## src/rtl/logic_op_pipeline.sv

```systemverilog
// ---------------------------------------------------------------------------
// logic_op_pipeline
//   Bitwise logic unit (AND / OR / XOR / XNOR) on two WIDTH-bit operands with
//   three result views:
//     y_comb  - combinational op(a,b) of the live inputs
//     y_pipe  - STAGES-deep valid/ready pipelined result (global stall)
//     y_hold  - per-bit hold register, bit i loads b[i] where a[i]=1 on accept
//   plus a saturating count of output transfers.
//
// Ports
//   clk, rst           rising-edge clock, synchronous active-high reset
//   in_valid/in_ready  producer handshake for a/b/op
//   a, b, op           operands and operation (00 AND, 01 OR, 10 XOR, 11 XNOR)
//   y_comb             combinational result
//   out_valid/out_ready consumer handshake for y_pipe
//   y_pipe             pipelined result
//   y_hold             hold register
//   xfer_count         saturating output-transfer count
// ---------------------------------------------------------------------------

// One bit lane: combinational op plus its hold bit.
module logic_op_lane (
   input  logic       clk,
   input  logic       rst,
   input  logic       a_i,
   input  logic       b_i,
   input  logic [1:0] op_i,
   input  logic       acc_i,
   output logic       y_o,
   output logic       hold_o
);
   logic hold_q, hold_d;

   always_comb begin
      y_o = 1'b0;
      case (op_i)
         2'b00:   y_o = a_i & b_i;
         2'b01:   y_o = a_i | b_i;
         2'b10:   y_o = a_i ^ b_i;
         default: y_o = ~(a_i ^ b_i);
      endcase
   end

   // a doubles as the per-bit load enable; b supplies the data.
   always_comb begin
      hold_d = hold_q;
      if (acc_i && a_i) hold_d = b_i;
   end

   always_ff @(posedge clk) begin
      if (rst) hold_q <= 1'b0;
      else     hold_q <= hold_d;
   end

   assign hold_o = hold_q;
endmodule

module logic_op_pipeline #(
   parameter int WIDTH   = 8,
   parameter int STAGES  = 2,
   parameter int COUNT_W = 16
) (
   input  logic               clk,
   input  logic               rst,
   input  logic               in_valid,
   output logic               in_ready,
   input  logic [WIDTH-1:0]   a,
   input  logic [WIDTH-1:0]   b,
   input  logic [1:0]         op,
   output logic [WIDTH-1:0]   y_comb,
   output logic               out_valid,
   input  logic               out_ready,
   output logic [WIDTH-1:0]   y_pipe,
   output logic [WIDTH-1:0]   y_hold,
   output logic [COUNT_W-1:0] xfer_count
);

   generate
      if (STAGES < 1 || STAGES > 4) begin : g_bad_stages
         $error("logic_op_pipeline: STAGES must be 1..4");
      end
   endgenerate

   logic advance, accept, xfer;

   // Whole pipeline moves as one; an empty output slot or a taking consumer
   // lets every stage shift, bubbles included.
   assign advance  = !out_valid || out_ready;
   assign in_ready = advance;
   assign accept   = in_valid && advance;
   assign xfer     = out_valid && out_ready;

   // Per-bit lanes
   genvar gi;
   generate
      for (gi = 0; gi < WIDTH; gi++) begin : g_lane
         logic_op_lane u_lane (
            .clk    (clk),
            .rst    (rst),
            .a_i    (a[gi]),
            .b_i    (b[gi]),
            .op_i   (op),
            .acc_i  (accept),
            .y_o    (y_comb[gi]),
            .hold_o (y_hold[gi])
         );
      end
   endgenerate

   // Pipeline: stage 1 is fed from the input, stage STAGES drives the output.
   logic [STAGES:1]            vld_pipe_q, vld_pipe_d;
   logic [STAGES:1][WIDTH-1:0] dat_pipe_q, dat_pipe_d;

   always_comb begin
      vld_pipe_d = vld_pipe_q;
      dat_pipe_d = dat_pipe_q;
      if (advance) begin
         vld_pipe_d[1] = in_valid;
         dat_pipe_d[1] = y_comb;
         for (int s = 2; s <= STAGES; s++) begin
            vld_pipe_d[s] = vld_pipe_q[s-1];
            dat_pipe_d[s] = dat_pipe_q[s-1];
         end
      end
   end

   always_ff @(posedge clk) begin
      if (rst) begin
         vld_pipe_q <= '0;
         dat_pipe_q <= '0;
      end else begin
         vld_pipe_q <= vld_pipe_d;
         dat_pipe_q <= dat_pipe_d;
      end
   end

   assign out_valid = vld_pipe_q[STAGES];
   assign y_pipe    = dat_pipe_q[STAGES];

   // Saturating transfer counter; holds at all-ones instead of wrapping.
   logic [COUNT_W-1:0] cnt_q, cnt_d;

   always_comb begin
      cnt_d = cnt_q;
      if (xfer && (cnt_q != {COUNT_W{1'b1}})) cnt_d = cnt_q + COUNT_W'(1);
   end

   always_ff @(posedge clk) begin
      if (rst) cnt_q <= '0;
      else     cnt_q <= cnt_d;
   end

   assign xfer_count = cnt_q;

endmodule

```

## config.mk

```make
export PLATFORM = asap7
export DESIGN_NAME = logic_op_pipeline
export DESIGN_NICKNAME = d
export VERILOG_FILES = /design/src/rtl/logic_op_pipeline.sv
export SDC_FILE = /design/constraint.sdc
export NUM_CORES = 1
export LEC_CHECK = 0
export BUFFER_PORTS_ARGS = -buffer_cell BUFx2_ASAP7_75t_R
export CAP_MARGIN = 20
export CORE_AREA = 1 1 12.7 11.7
export CORNER = BC
export CTS_CLUSTER_DIAMETER = 5
export DETAILED_ROUTE_END_ITERATION = 8
export DIE_AREA = 0 0 13.7 12.7
export HOLD_SLACK_MARGIN = 12.0
export SLEW_MARGIN = 15
export SYNTH_ARGS = -nofsm -noshare
export SYNTH_HDL_FRONTEND = slang
export SYNTH_SLANG_ARGS = --single-unit
```

## constraint.sdc

```tcl
# times in ps, capacitances in fF
create_clock -name clk -period 550 [get_ports clk]
set_input_delay 110 -clock clk [delete_from_list [all_inputs] [get_ports clk]]
set_output_delay 110 -clock clk [all_outputs]
set_load 2 [all_outputs]
```

# [Yosys cells after proc, flatten, opt, wreduce, memory -nomap -nowiden]
# Index checks and enable logic that the tools add are counted.
[word_totals] out_inout_bits=42 elab_cells=70 in_bits=22 ff_bits=42
[classes] n_addsub=1 n_eq_ne=3 bitwise_logic=32 mux=8 n_reduce_logical=14
[op_table] operator="1-bit case mux with 3 select lines" count=8
[op_table] operator="16-bit by 1-bit adder with 16-bit output, second input constant" count=1
[op_table] operator="16-bit != test, second input constant" count=1
[op_table] operator="1-bit logical AND" count=11
[op_table] operator="1-bit bitwise AND" count=8
[op_table] operator="1-bit NOT" count=8
[op_table] operator="1-bit bitwise OR" count=8
[op_table] operator="1-bit XOR" count=8
[op_table] operator="2-bit by 1-bit == test with 1-bit output, second input constant" count=1
[op_table] operator="2-bit == test, second input constant" count=1
[op_table] operator="2-bit zero test" count=1
[op_table] operator="1-bit zero test" count=1
[op_table] operator="1-bit logical OR" count=1

# [Logic depth before layout (Yosys ltp)]
# Gate-level depths: netlist of run 1.
[logic_depth] depth_word=4 mapped_depth=7

# [By module]
# Synthesis of run 1 repeated with hierarchy kept, for this count alone.
[hier_totals] hier_cells=274 hier_area_um2=33.724
[modules_own_cells] module="logic_op_pipeline" area_per_inst_um2=22.060 instances=1 cells_each=170
[modules_own_cells] module="logic_op_lane" area_per_inst_um2=1.458 instances=8 cells_each=13

# [Worst setup path after synthesis of run 1]
# Ideal clock, no wire load.
[synth_timing] path_kind="in2out" start="in op[0]" end="out y_comb[1]" cell_stages=6 slack_ps=203.1 required_time_ps=440.0 arrival_time_ps=236.9 cell_sequence="BUFx2 BUFx2 XOR2x2 OA211x2 AO221x1 BUFx2"
[synth_between] elab_chain_cells=2
[synth_lines] element="from (decl)" line_no="69" text="input logic [1:0] op,"
[synth_lines] element="2-bit == test (tied with other cells)" line_no="36" text="case (op_i)"
[synth_lines] element="1-bit case mux with 3 select lines *" line_no="36"
[synth_lines] element="to (decl)" line_no="70" text="output logic [WIDTH-1:0] y_comb,"
# Every way passes the cells marked *; elsewhere a longest branch is shown, timed or not.

# [Worst setup path after layout of run 1]
[layout_timing] start="in op[0]" end="out y_comb[3]"
# The elaborated chain is that of the path after synthesis.

==> impl_table.tex, run 1 <==
\begin{tabular}{lr}
\hline
Metric & Value \\
\hline
\multicolumn{2}{l}{\textbf{Run status}} \\
\quad Run status & finished clean \\
\multicolumn{2}{l}{\textbf{STA}} \\
\quad Max transition margin & 45.5\% \\
\quad Setup TNS Final & 0 ps \\
\quad Fin Clk Skew & $\sim$2.4 ps \\
\quad Pins Over Slew Limit & 0 \\
\quad Worst hold slack & 37.4 ps \\
\quad Final cycle utilization of the critical path & roughly two thirds \\
\quad Shortest period the worst path allows & 369 ps \\
\quad Final hold vios & 0 \\
\quad Crit path setup slack, layout & 181 ps \\
\quad Transition at the pin with the smallest max-transition slack & $\sim$170 ps \\
\quad Unrepaired setup endpoints after global routing & false \\
\quad FMAX & between 2 and 3 GHz \\
\quad Number of failing setup endpoints in the final timing report & 0 \\
\multicolumn{2}{l}{\textbf{Power and ir drop}} \\
\quad Switching part of the total & 27.4\% \\
\quad Seq pwr share & 49.2\% \\
\quad Clock network power share & 29.2\% \\
\quad Sw power & 0.0701 mW \\
\quad Max IR drop VDD & 0.00130 V \\
\quad Internal power & between 0.15 and 0.2 mW \\
\quad Pwr per Cell Area & 5890 nW/µm² \\
\quad Combinational share of power & between 20\% and 30\% \\
\quad LEAKAGE & 25.9 nW \\
\multicolumn{2}{l}{\textbf{Global route}} \\
\quad Largest net degree at the start of global routing & 40 \\
\quad Sum of overflow across all layers after global routing & 0 \\
\quad Number of global-route vias before repair & 2720 \\
\quad Global-route wire length before repair & 1.31 mm \\
\quad Overall Global Routing Usage & 5.82\% \\
\multicolumn{2}{l}{\textbf{Route}} \\
\quad Starting DRC count in detailed routing & approximately 110 \\
\quad Wire length on M4 & 62 µm \\
\quad Detailed-route vias per instance & 7.03 \\
\quad Wire length the detailed router placed on M2 & about 340 µm \\
\quad Vias after detailed routing & 3000 \\
\quad Drt total wl & a little over 800 µm \\
\quad Post-DRT Antenna Nets & 0 \\
\quad Wire length per cell after detailed routing & about 1.9 µm \\
\quad Residual DRC count & 0 \\
\quad Drt first pass iters & 4 \\
\quad Detail Route M3 WL & 365 µm \\
\multicolumn{2}{l}{\textbf{Synth}} \\
\quad Share of synthesized area occupied by flip-flops and latches & 30.9\% \\
\quad Xor-xnor portion of the synthesized cell area & 3.24\% \\
\quad Count of synthesis-stage warnings from yosys & 1 \\
\quad Number of distinct standard cells referenced by the synthesized netlist & 29 \\
\quad Fraction of the mapped netlist area in simple logic gates & between 20\% and 30\% \\
\quad Post-Syn Area & 39.6 µm² \\
\quad Primary FF master, synth & DFFHQNx1\_ASAP7\_75t\_R \\
\quad Seq cells post-synth & 42 \\
\quad Post-synthesis compound-gate area fraction & 26.3\% \\
\quad Net count after synthesis & 351 \\
\quad Post-synthesis async set-or-reset flop share & 0\% \\
\quad Adder-cell share of the synthesized area & 2.65\% \\
\quad Main combinational cell family by area after synthesis & compound AO/OA/AOI/OAI gates \\
\quad Post-synthesis instance total & 329 \\
\quad Mean area per synthesized cell & 0.120 µm² \\
\multicolumn{2}{l}{\textbf{Worst setup path}} \\
\quad Reg2reg setup slack & 293 ps \\
\quad Launching element type of the critical path & input pin \\
\quad Endpoint class of the critical path & output pin \\
\quad Required @ worst endpoint & 440 ps \\
\quad Arrival @ worst endpoint & 259 ps \\
\quad Critical path type & in2out \\
\quad Worst path most repeated cell & BUFx2\_ASAP7\_75t\_R \\
\quad Setup crit start & op[0] \\
\quad Critical-path top delay cell & BUFx2\_ASAP7\_75t\_R \\
\quad Reg2Reg Launch Point & vld\_pipe\_q[2]\$\_SDFFE\_PP0P\_ \\
\quad Top fanout value on the critical path & 25 \\
\quad Critical Path, Cell by Cell & BUFx2, XOR2x2, OA211x2, AO221x1, BUFx2 \\
\quad CP peak stage delay & around 40 ps \\
\multicolumn{2}{l}{\textbf{Final layout}} \\
\quad ANT cells & 0 \\
\quad Number of filler cells placed in the layout & 608 \\
\quad Number of nets in the final layout & 370 \\
\quad Most common library cell in the layout ignoring fill and taps & BUFx2\_ASAP7\_75t\_R \\
\quad Share of layout cells above drive strength 1 & about 41\% \\
\quad Area taken by flip-flops and latches & 12.2 µm² \\
\quad Layout-stage area growth over the synthesis result & 9.56\% \\
\quad Footprint of the multi-input gates & between 20 and 25 µm² \\
\quad Commonest cells after routing, fill and taps aside & BUFx2\_ASAP7\_75t\_R, DFFHQNx1\_ASAP7\_75t\_R, INVx1\_ASAP7\_75t\_R \\
\multicolumn{2}{l}{\textbf{Job}} \\
\quad Reported max-cap violation count & 0 \\
\multicolumn{2}{l}{\textbf{Placed design}} \\
\quad Half-perimeter wire length of the detailed placement result & approximately 580 µm \\
\quad Quantity of I/O buffers inserted on ports & 63 \\
\quad Pre-CTS worst setup slack & 184 ps \\
\quad RePlAce Congestion & roughly 0.54 \\
\multicolumn{2}{l}{\textbf{Clock network}} \\
\quad Post-CTS Hold Fix Bufs & 0 \\
\quad Post-CTS Setup Inserts & 0 \\
\quad Total clock sinks & 42 \\
\quad Clock latency at the later pin of the worst-skew pair & 43 ps \\
\quad H-tree depth & 2 \\
\quad Number of CTS-inserted buffers & 5 \\
\quad Largest buffer count on any clock path & 2 \\
\quad Resize count post-CTS & 0 \\
\quad TritonCTS clock tree & done \\
\quad Register clock-pin slew on the reported worst setup and hold paths & 18 ps \\
\quad Root Buffer & BUFx4\_ASAP7\_75t\_R \\
\multicolumn{2}{l}{\textbf{Worst hold path}} \\
\quad Worst Hold Launch & vld\_pipe\_q[1]\$\_SDFFE\_PP0P\_ \\
\quad Min-delay worst type & reg2reg \\
\multicolumn{2}{l}{\textbf{Floorplan}} \\
\quad Standard-cell row count & 39 \\
\quad Number of top-level pins & 64 \\
\quad Die Area & 174 µm² \\
\quad DIE HEIGHT & between 10 and 15 µm \\
\quad Starting utilization of the core area & 32.3\% \\
\quad X dimension of the die & 13.7 µm \\
\quad Area of the core & around 120 µm² \\
\hline
\end{tabular}
-- path summary, 6_finish.rpt --
| kind | cells past startpoint | to |
|---|---|---|
| worst max-delay path | 5 | y_comb[3] |
| worst max register to register | 6 | g_lane[1].u_lane.hold_o$_SDFFE_PP0P_ |
| worst min register to register | 1 | vld_pipe_q[2]$_SDFFE_PP0P_ |
| worst min-delay path | 1 | vld_pipe_q[2]$_SDFFE_PP0P_ |
-- stage by stage --
step,instances,cell area [µm²],power (mW),utilization [%]
after floorplan,329,39.6,0.178,-
after global placement,419,42.6,0.185,34.7
after detailed placement,419,42.6,0.186,34.7
after CTS,427,43.4,0.258,35.4
after global routing,427,43.4,0.264,35.4
final,427,43.4,0.256,35.4
-- worst max-delay path, delay by kind of cell --
kind	cells	cell delay, ps
buffers and inverters	2	56
XOR/XNOR	1	37
AO/OA/AOI/OAI	2	46
-- kinds of logic (layout without fill, tap and decap cells) --
family | after synthesis | count (layout)
simple gates | 93 | 93
buf+inv | 90 | 110
compound gates | 88 | 88
flops | 42 | 42
fa+ha+maj | 8 | 8
xor+xnor | 8 | 8
-- Yosys cell counts (all sizes together) (9+ instances only) --
library cell   n  area share (%)
BUF           52              10
DFFHQN        42              31
INV           38             4.2
OA211         34              10
NAND2         27             6.0
AO21          17             3.8
AO221         16             5.9
NOR2          16             3.5
OAI21          9             2.6
-- power by group through the flow --
stage / sequential [mW] / combinational (mW) / clock, mW
4_1_cts: 0.126 / 0.0557 / 0.0770
5_1_grt: 0.126 / 0.0580 / 0.0802
3_5_place_dp: 0.130 / 0.0556 / 0
6_report: 0.126 / 0.0552 / 0.0747
2_1_floorplan: 0.129 / 0.0487 / 0
3_3_place_gp: 0.130 / 0.0552 / 0
-- final cells by class --
type | instances | area share (%)
multi-input cells | 197 | 50.0
flip-flops and latches | 42 | 28.2
repair buffers | 64 | 10.8
well taps | 78 | 5.24
inverters | 38 | 3.83
clock buffers | 8 | 1.98
-- per-layer routing --
layer  vias to the layer above  part of all wire [%]  GRT usage (%)
M1                        1180                     -              -
M2                        1591                    42           13.0
M4                          48                   7.7           1.90
M7                           -                     0              0
M5                           0                   5.1           2.85
M6                           0                     0              0
M3                         181                    45           10.9
-- flip-flops by register name (all words and copies together), names as in the netlist --
signal / count
xfer_count: 16
dat_pipe_q: 8
g_lane.u_lane.hold_o: 8
y_pipe: 8
vld_pipe_q: 2
Note: power is estimated with default switching activity, not from simulation.
==> run 2: changes to the inputs <==
--- a/config.mk
+++ b/config.mk
@@ -5,13 +5,14 @@
 export SDC_FILE = /design/constraint.sdc
 export NUM_CORES = 1
 export LEC_CHECK = 0
+export ABC_AREA = 1
 export BUFFER_PORTS_ARGS = -buffer_cell BUFx2_ASAP7_75t_R
 export CAP_MARGIN = 20
-export CORE_AREA = 1 1 12.7 11.7
+export CORE_AREA = 1 1 12.5 11.6
 export CORNER = BC
 export CTS_CLUSTER_DIAMETER = 5
 export DETAILED_ROUTE_END_ITERATION = 8
-export DIE_AREA = 0 0 13.7 12.7
+export DIE_AREA = 0 0 13.5 12.6
 export HOLD_SLACK_MARGIN = 12.0
 export SLEW_MARGIN = 15
 export SYNTH_ARGS = -nofsm -noshare
==> constraint.sdc (replaced) <==
# times in ps, capacitances in fF
create_clock -name clk -period 380 [get_ports clk]
set_input_delay 76 -clock clk [delete_from_list [all_inputs] [get_ports clk]]
set_output_delay 76 -clock clk [all_outputs]
set_load 2 [all_outputs]
==> impl_table.tex, run 2 <==
\begin{tabular}{lr}
\hline
Metric & Value \\
\hline
\multicolumn{2}{l}{\textbf{Run status}} \\
\quad Run status & finished clean \\
\multicolumn{2}{l}{\textbf{Global route}} \\
\quad Overall Global Routing Usage & 5.18\% (-0.64 points) \\
\quad Largest net degree at the start of global routing & 23 (-43\%) \\
\quad Sum of overflow across all layers after global routing & 0 (unchanged) \\
\quad Number of global-route vias before repair & 2483 (-8.7\%) \\
\quad Global-route wire length before repair & 1.15 mm (-13\%) \\
\multicolumn{2}{l}{\textbf{Floorplan}} \\
\quad Starting utilization of the core area & 32.8\% (+0.51 points) \\
\quad Die Area & 170 µm² (-2.2\%) \\
\quad X dimension of the die & 13.5 µm (-1.5\%) \\
\quad Area of the core & 117 µm² (-4.4\%) \\
\quad DIE HEIGHT & 12.6 µm (-0.79\%) \\
\quad Number of top-level pins & 64 (unchanged) \\
\quad Standard-cell row count & 38 (-2.6\%) \\
\multicolumn{2}{l}{\textbf{Power and ir drop}} \\
\quad Pwr per Cell Area & 8310 nW/µm² (+41\%) \\
\quad Max IR drop VDD & 0.00192 V (+48\%) \\
\quad LEAKAGE & 24.5 nW (-5.4\%) \\
\multicolumn{2}{l}{\textbf{Final layout}} \\
\quad Share of layout cells above drive strength 1 & 31.7\% (-9.0 points) \\
\quad Total non-filler cell area in the finished layout & 43.5 µm² (+0.24\%) \\
\quad Max reg flops & 16 (unchanged) \\
\quad ANT cells & 0 (unchanged) \\
\quad Layout-stage area growth over the synthesis result & 13.1\% \\
\quad Number of standard cells in the final layout excluding fillers & 445 (+4.2\%) \\
\quad Most common library cell in the layout ignoring fill and taps & BUFx2\_ASAP7\_75t\_R \\
\quad Number of nets in the final layout & 390 (+5.4\%) \\
\quad Commonest cells after routing, fill and taps aside & BUFx2\_ASAP7\_75t\_R, INVx1\_ASAP7\_75t\_R, DFFHQNx1\_ASAP7\_75t\_R \\
\quad Share of the core filled with cells & 37.1\% (+1.7 points) \\
\multicolumn{2}{l}{\textbf{Synth}} \\
\quad Post-Syn Area & 38.5 µm² (-2.9\%) \\
\quad Fraction of synthesized cell area taken by the top area cell type & 31.8\% (+0.91 points) \\
\quad Count of synthesis-stage warnings from yosys & 1 (unchanged) \\
\quad Number of distinct standard cells referenced by the synthesized netlist & 25 (-14\%) \\
\quad Seq cells post-synth & 42 (unchanged) \\
\quad Top cells by area in the synthesized netlist & DFFHQNx1\_ASAP7\_75t\_R, AOI21x1\_ASAP7\_75t\_R, NAND2x1\_ASAP7\_75t\_R \\
\quad Mean area per synthesized cell & 0.116 µm² (-3.5\%) \\
\quad Post-synthesis async set-or-reset flop share & 0\% (unchanged) \\
\quad Share of synthesized area occupied by flip-flops and latches & 31.8\% (+0.91 points) \\
\quad Post-synthesis cell type with the largest combined area & DFFHQNx1\_ASAP7\_75t\_R \\
\quad Post-synthesis instance total & 331 (+0.61\%) \\
\quad Most frequently used cell type in the post-synthesis netlist & INVx1\_ASAP7\_75t\_R \\
\quad Most used standard cells in the synthesized netlist & INVx1\_ASAP7\_75t\_R, DFFHQNx1\_ASAP7\_75t\_R, NAND2x1\_ASAP7\_75t\_R \\
\quad Net count after synthesis & 353 (+0.57\%) \\
\quad Primary FF master, synth & DFFHQNx1\_ASAP7\_75t\_R \\
\multicolumn{2}{l}{\textbf{Route}} \\
\quad Detailed-route vias per instance & 5.83 (-17\%) \\
\quad Residual DRC count & 0 (unchanged) \\
\quad Drt total wl & 693 µm (-14\%) \\
\quad Starting DRC count in detailed routing & 52 (-54\%) \\
\quad Post-DRT Antenna Nets & 0 (unchanged) \\
\quad Wire length per cell after detailed routing & 1.56 µm (-18\%) \\
\quad Vias after detailed routing & 2596 (-13\%) \\
\quad Drt first pass iters & 2 (-2) \\
\multicolumn{2}{l}{\textbf{Clock network}} \\
\quad Post-CTS Hold Fix Bufs & 0 (unchanged) \\
\quad H-tree depth & 2 (unchanged) \\
\quad Post-CTS Setup Inserts & 0 (unchanged) \\
\quad Resize count post-CTS & 0 (unchanged) \\
\quad Root Buffer & BUFx4\_ASAP7\_75t\_R \\
\quad Largest buffer count on any clock path & 2 (unchanged) \\
\quad Clock latency at the later pin of the worst-skew pair & 44 ps (about the same) \\
\quad Number of CTS-inserted buffers & 5 (unchanged) \\
\quad Register clock-pin slew on the reported worst setup and hold paths & 19 ps (+2 ps) \\
\quad TritonCTS clock tree & done \\
\quad Total clock sinks & 42 (unchanged) \\
\multicolumn{2}{l}{\textbf{STA}} \\
\quad Pins Over Slew Limit & 0 (unchanged) \\
\quad FMAX & 3.36 GHz \\
\quad Final cycle utilization of the critical path & 78.2\% \\
\quad Number of failing setup endpoints in the final timing report & 0 (unchanged) \\
\quad Transition at the pin with the smallest max-transition slack & 96.2 ps (-78.2 ps) \\
\quad Max transition margin & 69.9\% (+24 points) \\
\quad Final hold vios & 0 (unchanged) \\
\quad Setup TNS Final & 0 ps (unchanged) \\
\quad Shortest period the worst path allows & slightly below 300 ps \\
\quad Unrepaired setup endpoints after global routing & false \\
\quad Fin Clk Skew & 3.42 ps (+1.04 ps) \\
\multicolumn{2}{l}{\textbf{Worst setup path}} \\
\quad Reg2Reg Launch Point & xfer\_count[11]\$\_SDFFE\_PP0P\_ \\
\quad Required @ worst endpoint & 304 ps (-136 ps) \\
\quad Critical path type & in2out \\
\quad Launching element type of the critical path & input pin \\
\quad Endpoint class of the critical path & output pin \\
\quad Top fanout value on the critical path & 16 (-36\%) \\
\quad Arrival @ worst endpoint & 221 ps (-38 ps) \\
\quad Setup crit start & op[0] \\
\multicolumn{2}{l}{\textbf{Placed design}} \\
\quad RePlAce Congestion & 0.524 (-3.6\%) \\
\quad Quantity of I/O buffers inserted on ports & 63 (unchanged) \\
\quad Half-perimeter wire length of the detailed placement result & 555 µm (-4.7\%) \\
\quad Cell Count Post-Placement & 437 (+4.3\%) \\
\quad Area after DPL & 42.8 µm² (+0.45\%) \\
\multicolumn{2}{l}{\textbf{Worst hold path}} \\
\quad Min-delay worst type & reg2reg \\
\quad Worst Hold Launch & dat\_pipe\_q[4]\$\_SDFFE\_PP0P\_ \\
\multicolumn{2}{l}{\textbf{Job}} \\
\quad Reported max-cap violation count & 0 (unchanged) \\
\hline
\end{tabular}
run 2: kinds of logic (layout without fill, tap and decap cells):
family | Yosys count | in the layout | share of synthesized area [%]
AND/OR/NAND/NOR | 97 | 97 | 24.0
buffers and inverters | 89 | 127 | 13.4
AO/OA/AOI/OAI | 87 | 87 | 24.7
flip-flops | 42 | 42 | 31.8
adder cells (fa/ha/maj) | 8 | 8 | 2.73
XOR/XNOR | 8 | 8 | 3.33
run 2: layout make-up:
type / instances / area, µm²
Fill cell: 612 / 73.9
Clock buffer: 6 / 0.627
Inverter: 54 / 2.45
Multi-Input combinational cell: 200 / 21.1
Timing Repair Buffer: 65 / 4.77
Sequential cell: 42 / 12.2
Tap cell: 76 / 2.22
Clock inverter: 2 / 0.146
run 2: routing by layer:
metal  wire [µm]  track usage [%]  share of wire (%)
M6             0                0                  0
M7             0                0                  0
M3           286             8.47                 41
M4            62             2.93                8.9
M5            30             1.98                4.3
M2           313             12.4                 45
run 2: path summary, 6_finish.rpt:
kind	endpoint	depth (start not counted)	slack, ps
setup / recovery	y_comb[4]	6	83
hold / removal	y_pipe[4]$_SDFFE_PP0P_	1	33
setup reg to reg	xfer_count[0]$_SDFFE_PP0P_	6	189
hold reg to reg	y_pipe[4]$_SDFFE_PP0P_	1	33
run 2: report_power, final:
| part | total, mW | switching (mW) | internal [mW] | leakage (nW) |
|---|---|---|---|---|
| Sequential | 0.183 | 0.00608 | 0.176 | 6.82 |
| Clock | 0.100 | 0.0592 | 0.0408 | 0.565 |
| Combinational | 0.0795 | 0.0430 | 0.0364 | 17.1 |
run 2: worst max-delay path, cell delays in order:
cell and delay [ps]:
BUFx2_ASAP7_75t_R 23, INVx1_ASAP7_75t_R 52, NOR2x1_ASAP7_75t_R 24, OAI22x1_ASAP7_75t_R 18, INVx1_ASAP7_75t_R 8, BUFx2_ASAP7_75t_R 16
run 2: stage by stage:
stage	power, mW	hold WS (ps)	setup WS (ps)
6_report	0.362	32.6	82.7
5_1_grt	0.375	34.4	74.9
4_1_cts	0.365	33.4	83.3
3_5_place_dp	0.269	35.5	83.5
3_3_place_gp	0.269	35.3	87.7
2_1_floorplan	0.256	34.3	111
==> run 3: changes to the inputs <==
--- a/config.mk
+++ b/config.mk
@@ -5,14 +5,14 @@
 export SDC_FILE = /design/constraint.sdc
 export NUM_CORES = 1
 export LEC_CHECK = 0
-export ABC_AREA = 1
+export ABC_AREA = 0
 export BUFFER_PORTS_ARGS = -buffer_cell BUFx2_ASAP7_75t_R
 export CAP_MARGIN = 20
-export CORE_AREA = 1 1 12.5 11.6
+export CORE_AREA = 1 1 12.7 11.7
 export CORNER = BC
 export CTS_CLUSTER_DIAMETER = 5
 export DETAILED_ROUTE_END_ITERATION = 8
-export DIE_AREA = 0 0 13.5 12.6
+export DIE_AREA = 0 0 13.7 12.7
 export HOLD_SLACK_MARGIN = 12.0
 export SLEW_MARGIN = 15
 export SYNTH_ARGS = -nofsm -noshare
==> constraint.sdc (replaced) <==
# times in ps, capacitances in fF
create_clock -name clk -period 270 [get_ports clk]
set_input_delay 54 -clock clk [delete_from_list [all_inputs] [get_ports clk]]
set_output_delay 54 -clock clk [all_outputs]
set_load 2 [all_outputs]
==> impl_table.tex, run 3 (synthesized netlist as in run 1, its figures left out) <==
\begin{tabular}{lr}
\hline
Metric & Value \\
\hline
\multicolumn{2}{l}{\textbf{Worst setup path}} \\
\quad Endpoint class of the critical path & output pin \\
\quad Critical-path top delay cell & DFFHQNx1\_ASAP7\_75t\_R \\
\quad Required @ worst endpoint & 216 ps (-88 ps) \\
\quad Arrival @ worst endpoint & 183 ps (-38 ps) \\
\quad Reg2Reg Launch Point & xfer\_count[5]\$\_SDFFE\_PP0P\_ \\
\quad Top fanout value on the critical path & 19 (+3) \\
\quad CP peak stage delay & 56 ps (+4 ps) \\
\quad Critical path type & reg2out \\
\quad Critical Path, Cell by Cell & NOR2x1, INVx1, BUFx3, BUFx2 \\
\quad Setup crit start & vld\_pipe\_q[2]\$\_SDFFE\_PP0P\_ \\
\quad Launching element type of the critical path & flip-flop \\
\multicolumn{2}{l}{\textbf{Final layout}} \\
\quad Share of the core filled with cells & 36.2\% (-0.87 points) \\
\quad Max reg flops & 16 (unchanged) \\
\quad Share of layout cells above drive strength 1 & 41.7\% (+10 points) \\
\quad Layout-stage area growth over the synthesis result & 12.1\% \\
\quad Commonest cells after routing, fill and taps aside & BUFx2\_ASAP7\_75t\_R, DFFHQNx1\_ASAP7\_75t\_R, INVx1\_ASAP7\_75t\_R \\
\quad Number of nets in the final layout & 376 (-3.6\%) \\
\quad ANT cells & 0 (unchanged) \\
\quad Most common library cell in the layout ignoring fill and taps & BUFx2\_ASAP7\_75t\_R \\
\multicolumn{2}{l}{\textbf{Worst hold path}} \\
\quad Worst Hold Launch & rst \\
\quad Min-delay worst type & in2reg \\
\multicolumn{2}{l}{\textbf{Run status}} \\
\quad Run status & finished clean \\
\multicolumn{2}{l}{\textbf{STA}} \\
\quad FMAX & 4.22 GHz \\
\quad Fin Clk Skew & 3.00 ps (-0.420 ps) \\
\quad Number of failing setup endpoints in the final timing report & 0 (unchanged) \\
\quad Final cycle utilization of the critical path & 87.8\% \\
\quad Shortest period the worst path allows & 237 ps \\
\quad Worst hold slack & 23.9 ps (-8.79 ps) \\
\quad Pins Over Slew Limit & 0 (unchanged) \\
\quad Max transition margin & 81.7\% (+12 points) \\
\quad Final hold vios & 0 (unchanged) \\
\quad Setup TNS Final & 0 ps (unchanged) \\
\quad Transition at the pin with the smallest max-transition slack & 58.5 ps (-37.8 ps) \\
\quad Unrepaired setup endpoints after global routing & false \\
\multicolumn{2}{l}{\textbf{Clock network}} \\
\quad Post-CTS Hold Fix Bufs & 0 (unchanged) \\
\quad Resize count post-CTS & 0 (unchanged) \\
\quad Largest buffer count on any clock path & 2 (unchanged) \\
\quad Post-CTS Setup Inserts & 0 (unchanged) \\
\quad Register clock-pin slew on the reported worst setup and hold paths & 20 ps (about the same) \\
\quad TritonCTS clock tree & done \\
\quad Total clock sinks & 42 (unchanged) \\
\quad H-tree depth & 2 (unchanged) \\
\quad Number of CTS-inserted buffers & 5 (unchanged) \\
\quad Root Buffer & BUFx4\_ASAP7\_75t\_R \\
\quad Clock latency at the later pin of the worst-skew pair & 44 ps (about the same) \\
\multicolumn{2}{l}{\textbf{Floorplan}} \\
\quad X dimension of the die & 13.7 µm (+1.5\%) \\
\quad Starting utilization of the core area & 32.3\% (-0.51 points) \\
\quad Number of top-level pins & 64 (unchanged) \\
\quad Standard-cell row count & 39 (+2.6\%) \\
\quad DIE HEIGHT & 12.7 µm (+0.79\%) \\
\quad Area of the core & 123 µm² (+4.6\%) \\
\quad Die Area & 174 µm² (+2.3\%) \\
\multicolumn{2}{l}{\textbf{Route}} \\
\quad Vias after detailed routing & 2968 (+14\%) \\
\quad Detailed-route vias per instance & 6.85 (+17\%) \\
\quad Residual DRC count & 0 (unchanged) \\
\quad Drt first pass iters & 4 (+2) \\
\quad Wire length per cell after detailed routing & 1.88 µm (+21\%) \\
\quad Post-DRT Antenna Nets & 0 (unchanged) \\
\quad Starting DRC count in detailed routing & 97 (+87\%) \\
\quad Drt total wl & 813 µm (+17\%) \\
\multicolumn{2}{l}{\textbf{Global route}} \\
\quad Largest net degree at the start of global routing & 26 (+13\%) \\
\quad Number of global-route vias before repair & 2711 (+9.2\%) \\
\quad Overall Global Routing Usage & 5.75\% (+0.58 points) \\
\quad Global-route wire length before repair & 1.30 mm (+13\%) \\
\quad Sum of overflow across all layers after global routing & 0 (unchanged) \\
\multicolumn{2}{l}{\textbf{Job}} \\
\quad Reported max-cap violation count & 0 (unchanged) \\
\multicolumn{2}{l}{\textbf{Power and ir drop}} \\
\quad LEAKAGE & 26.7 nW (+9.2\%) \\
\quad Max IR drop VDD & 0.00266 V (+39\%) \\
\quad Pwr per Cell Area & 12500 nW/µm² (+51\%) \\
\quad Post-layout total power & 0.556 mW (+54\%) \\
\multicolumn{2}{l}{\textbf{Placed design}} \\
\quad Quantity of I/O buffers inserted on ports & 63 (unchanged) \\
\quad RePlAce Congestion & 0.543 (+3.5\%) \\
\quad Half-perimeter wire length of the detailed placement result & 611 µm (+10\%) \\
\hline
\end{tabular}
## run 3: final cells by class
class,count,area [µm²]
fill,592,78.4
clock buffer,7,0.977
clock inverter,1,0.321
timing repair buffer,70,5.26
multi-input combinational,197,21.7
sequential,42,12.2
tap,78,2.27
inverter,38,1.66
## run 3: through the flow
| step | worst slack [ps] | cell area, µm² | cells |
|---|---|---|---|
| CTS | 32.1 | 44.5 | 433 |
| floorplan | 35.1 | 39.6 | 329 |
| finish | 32.9 | 44.5 | 433 |
| global route | 25.4 | 44.5 | 433 |
| global placement | 39.0 | 43.2 | 425 |
| detailed placement | 38.3 | 43.2 | 425 |
## run 3: critical path, delay by kind of cell (launching register included)
kind | cells | cell delay [ps]
buffers and inverters | 3 | 62
AND/OR/NAND/NOR | 1 | 18
flip-flops | 1 | 56
## run 3: report_power, final
group	switching, mW	internal [mW]	leakage, nW
sequential	0.00748	0.248	6.83
clock	0.0887	0.0979	0.931
combinational	0.0549	0.0589	19.0
total	0.151	0.405	26.7
## run 3: path summary, 6_finish.rpt
path / slack (ps) / cells after the start / endpoint
max: 33 / 4 / in_ready
max reg2reg: 59 / 4 / xfer_count[10]$_SDFFE_PP0P_
min: 24 / 2 / vld_pipe_q[2]$_SDFFE_PP0P_
min reg2reg: 38 / 1 / vld_pipe_q[2]$_SDFFE_PP0P_
## run 3: metal layers
layer,global-route usage [%],routed length (µm),up-vias
M1,-,-,1192
M2,12.8,339,1551
M3,10.3,358,172
M4,2.57,70,53
M5,2.66,45,0
M6,0,0,0
M7,0,0,-
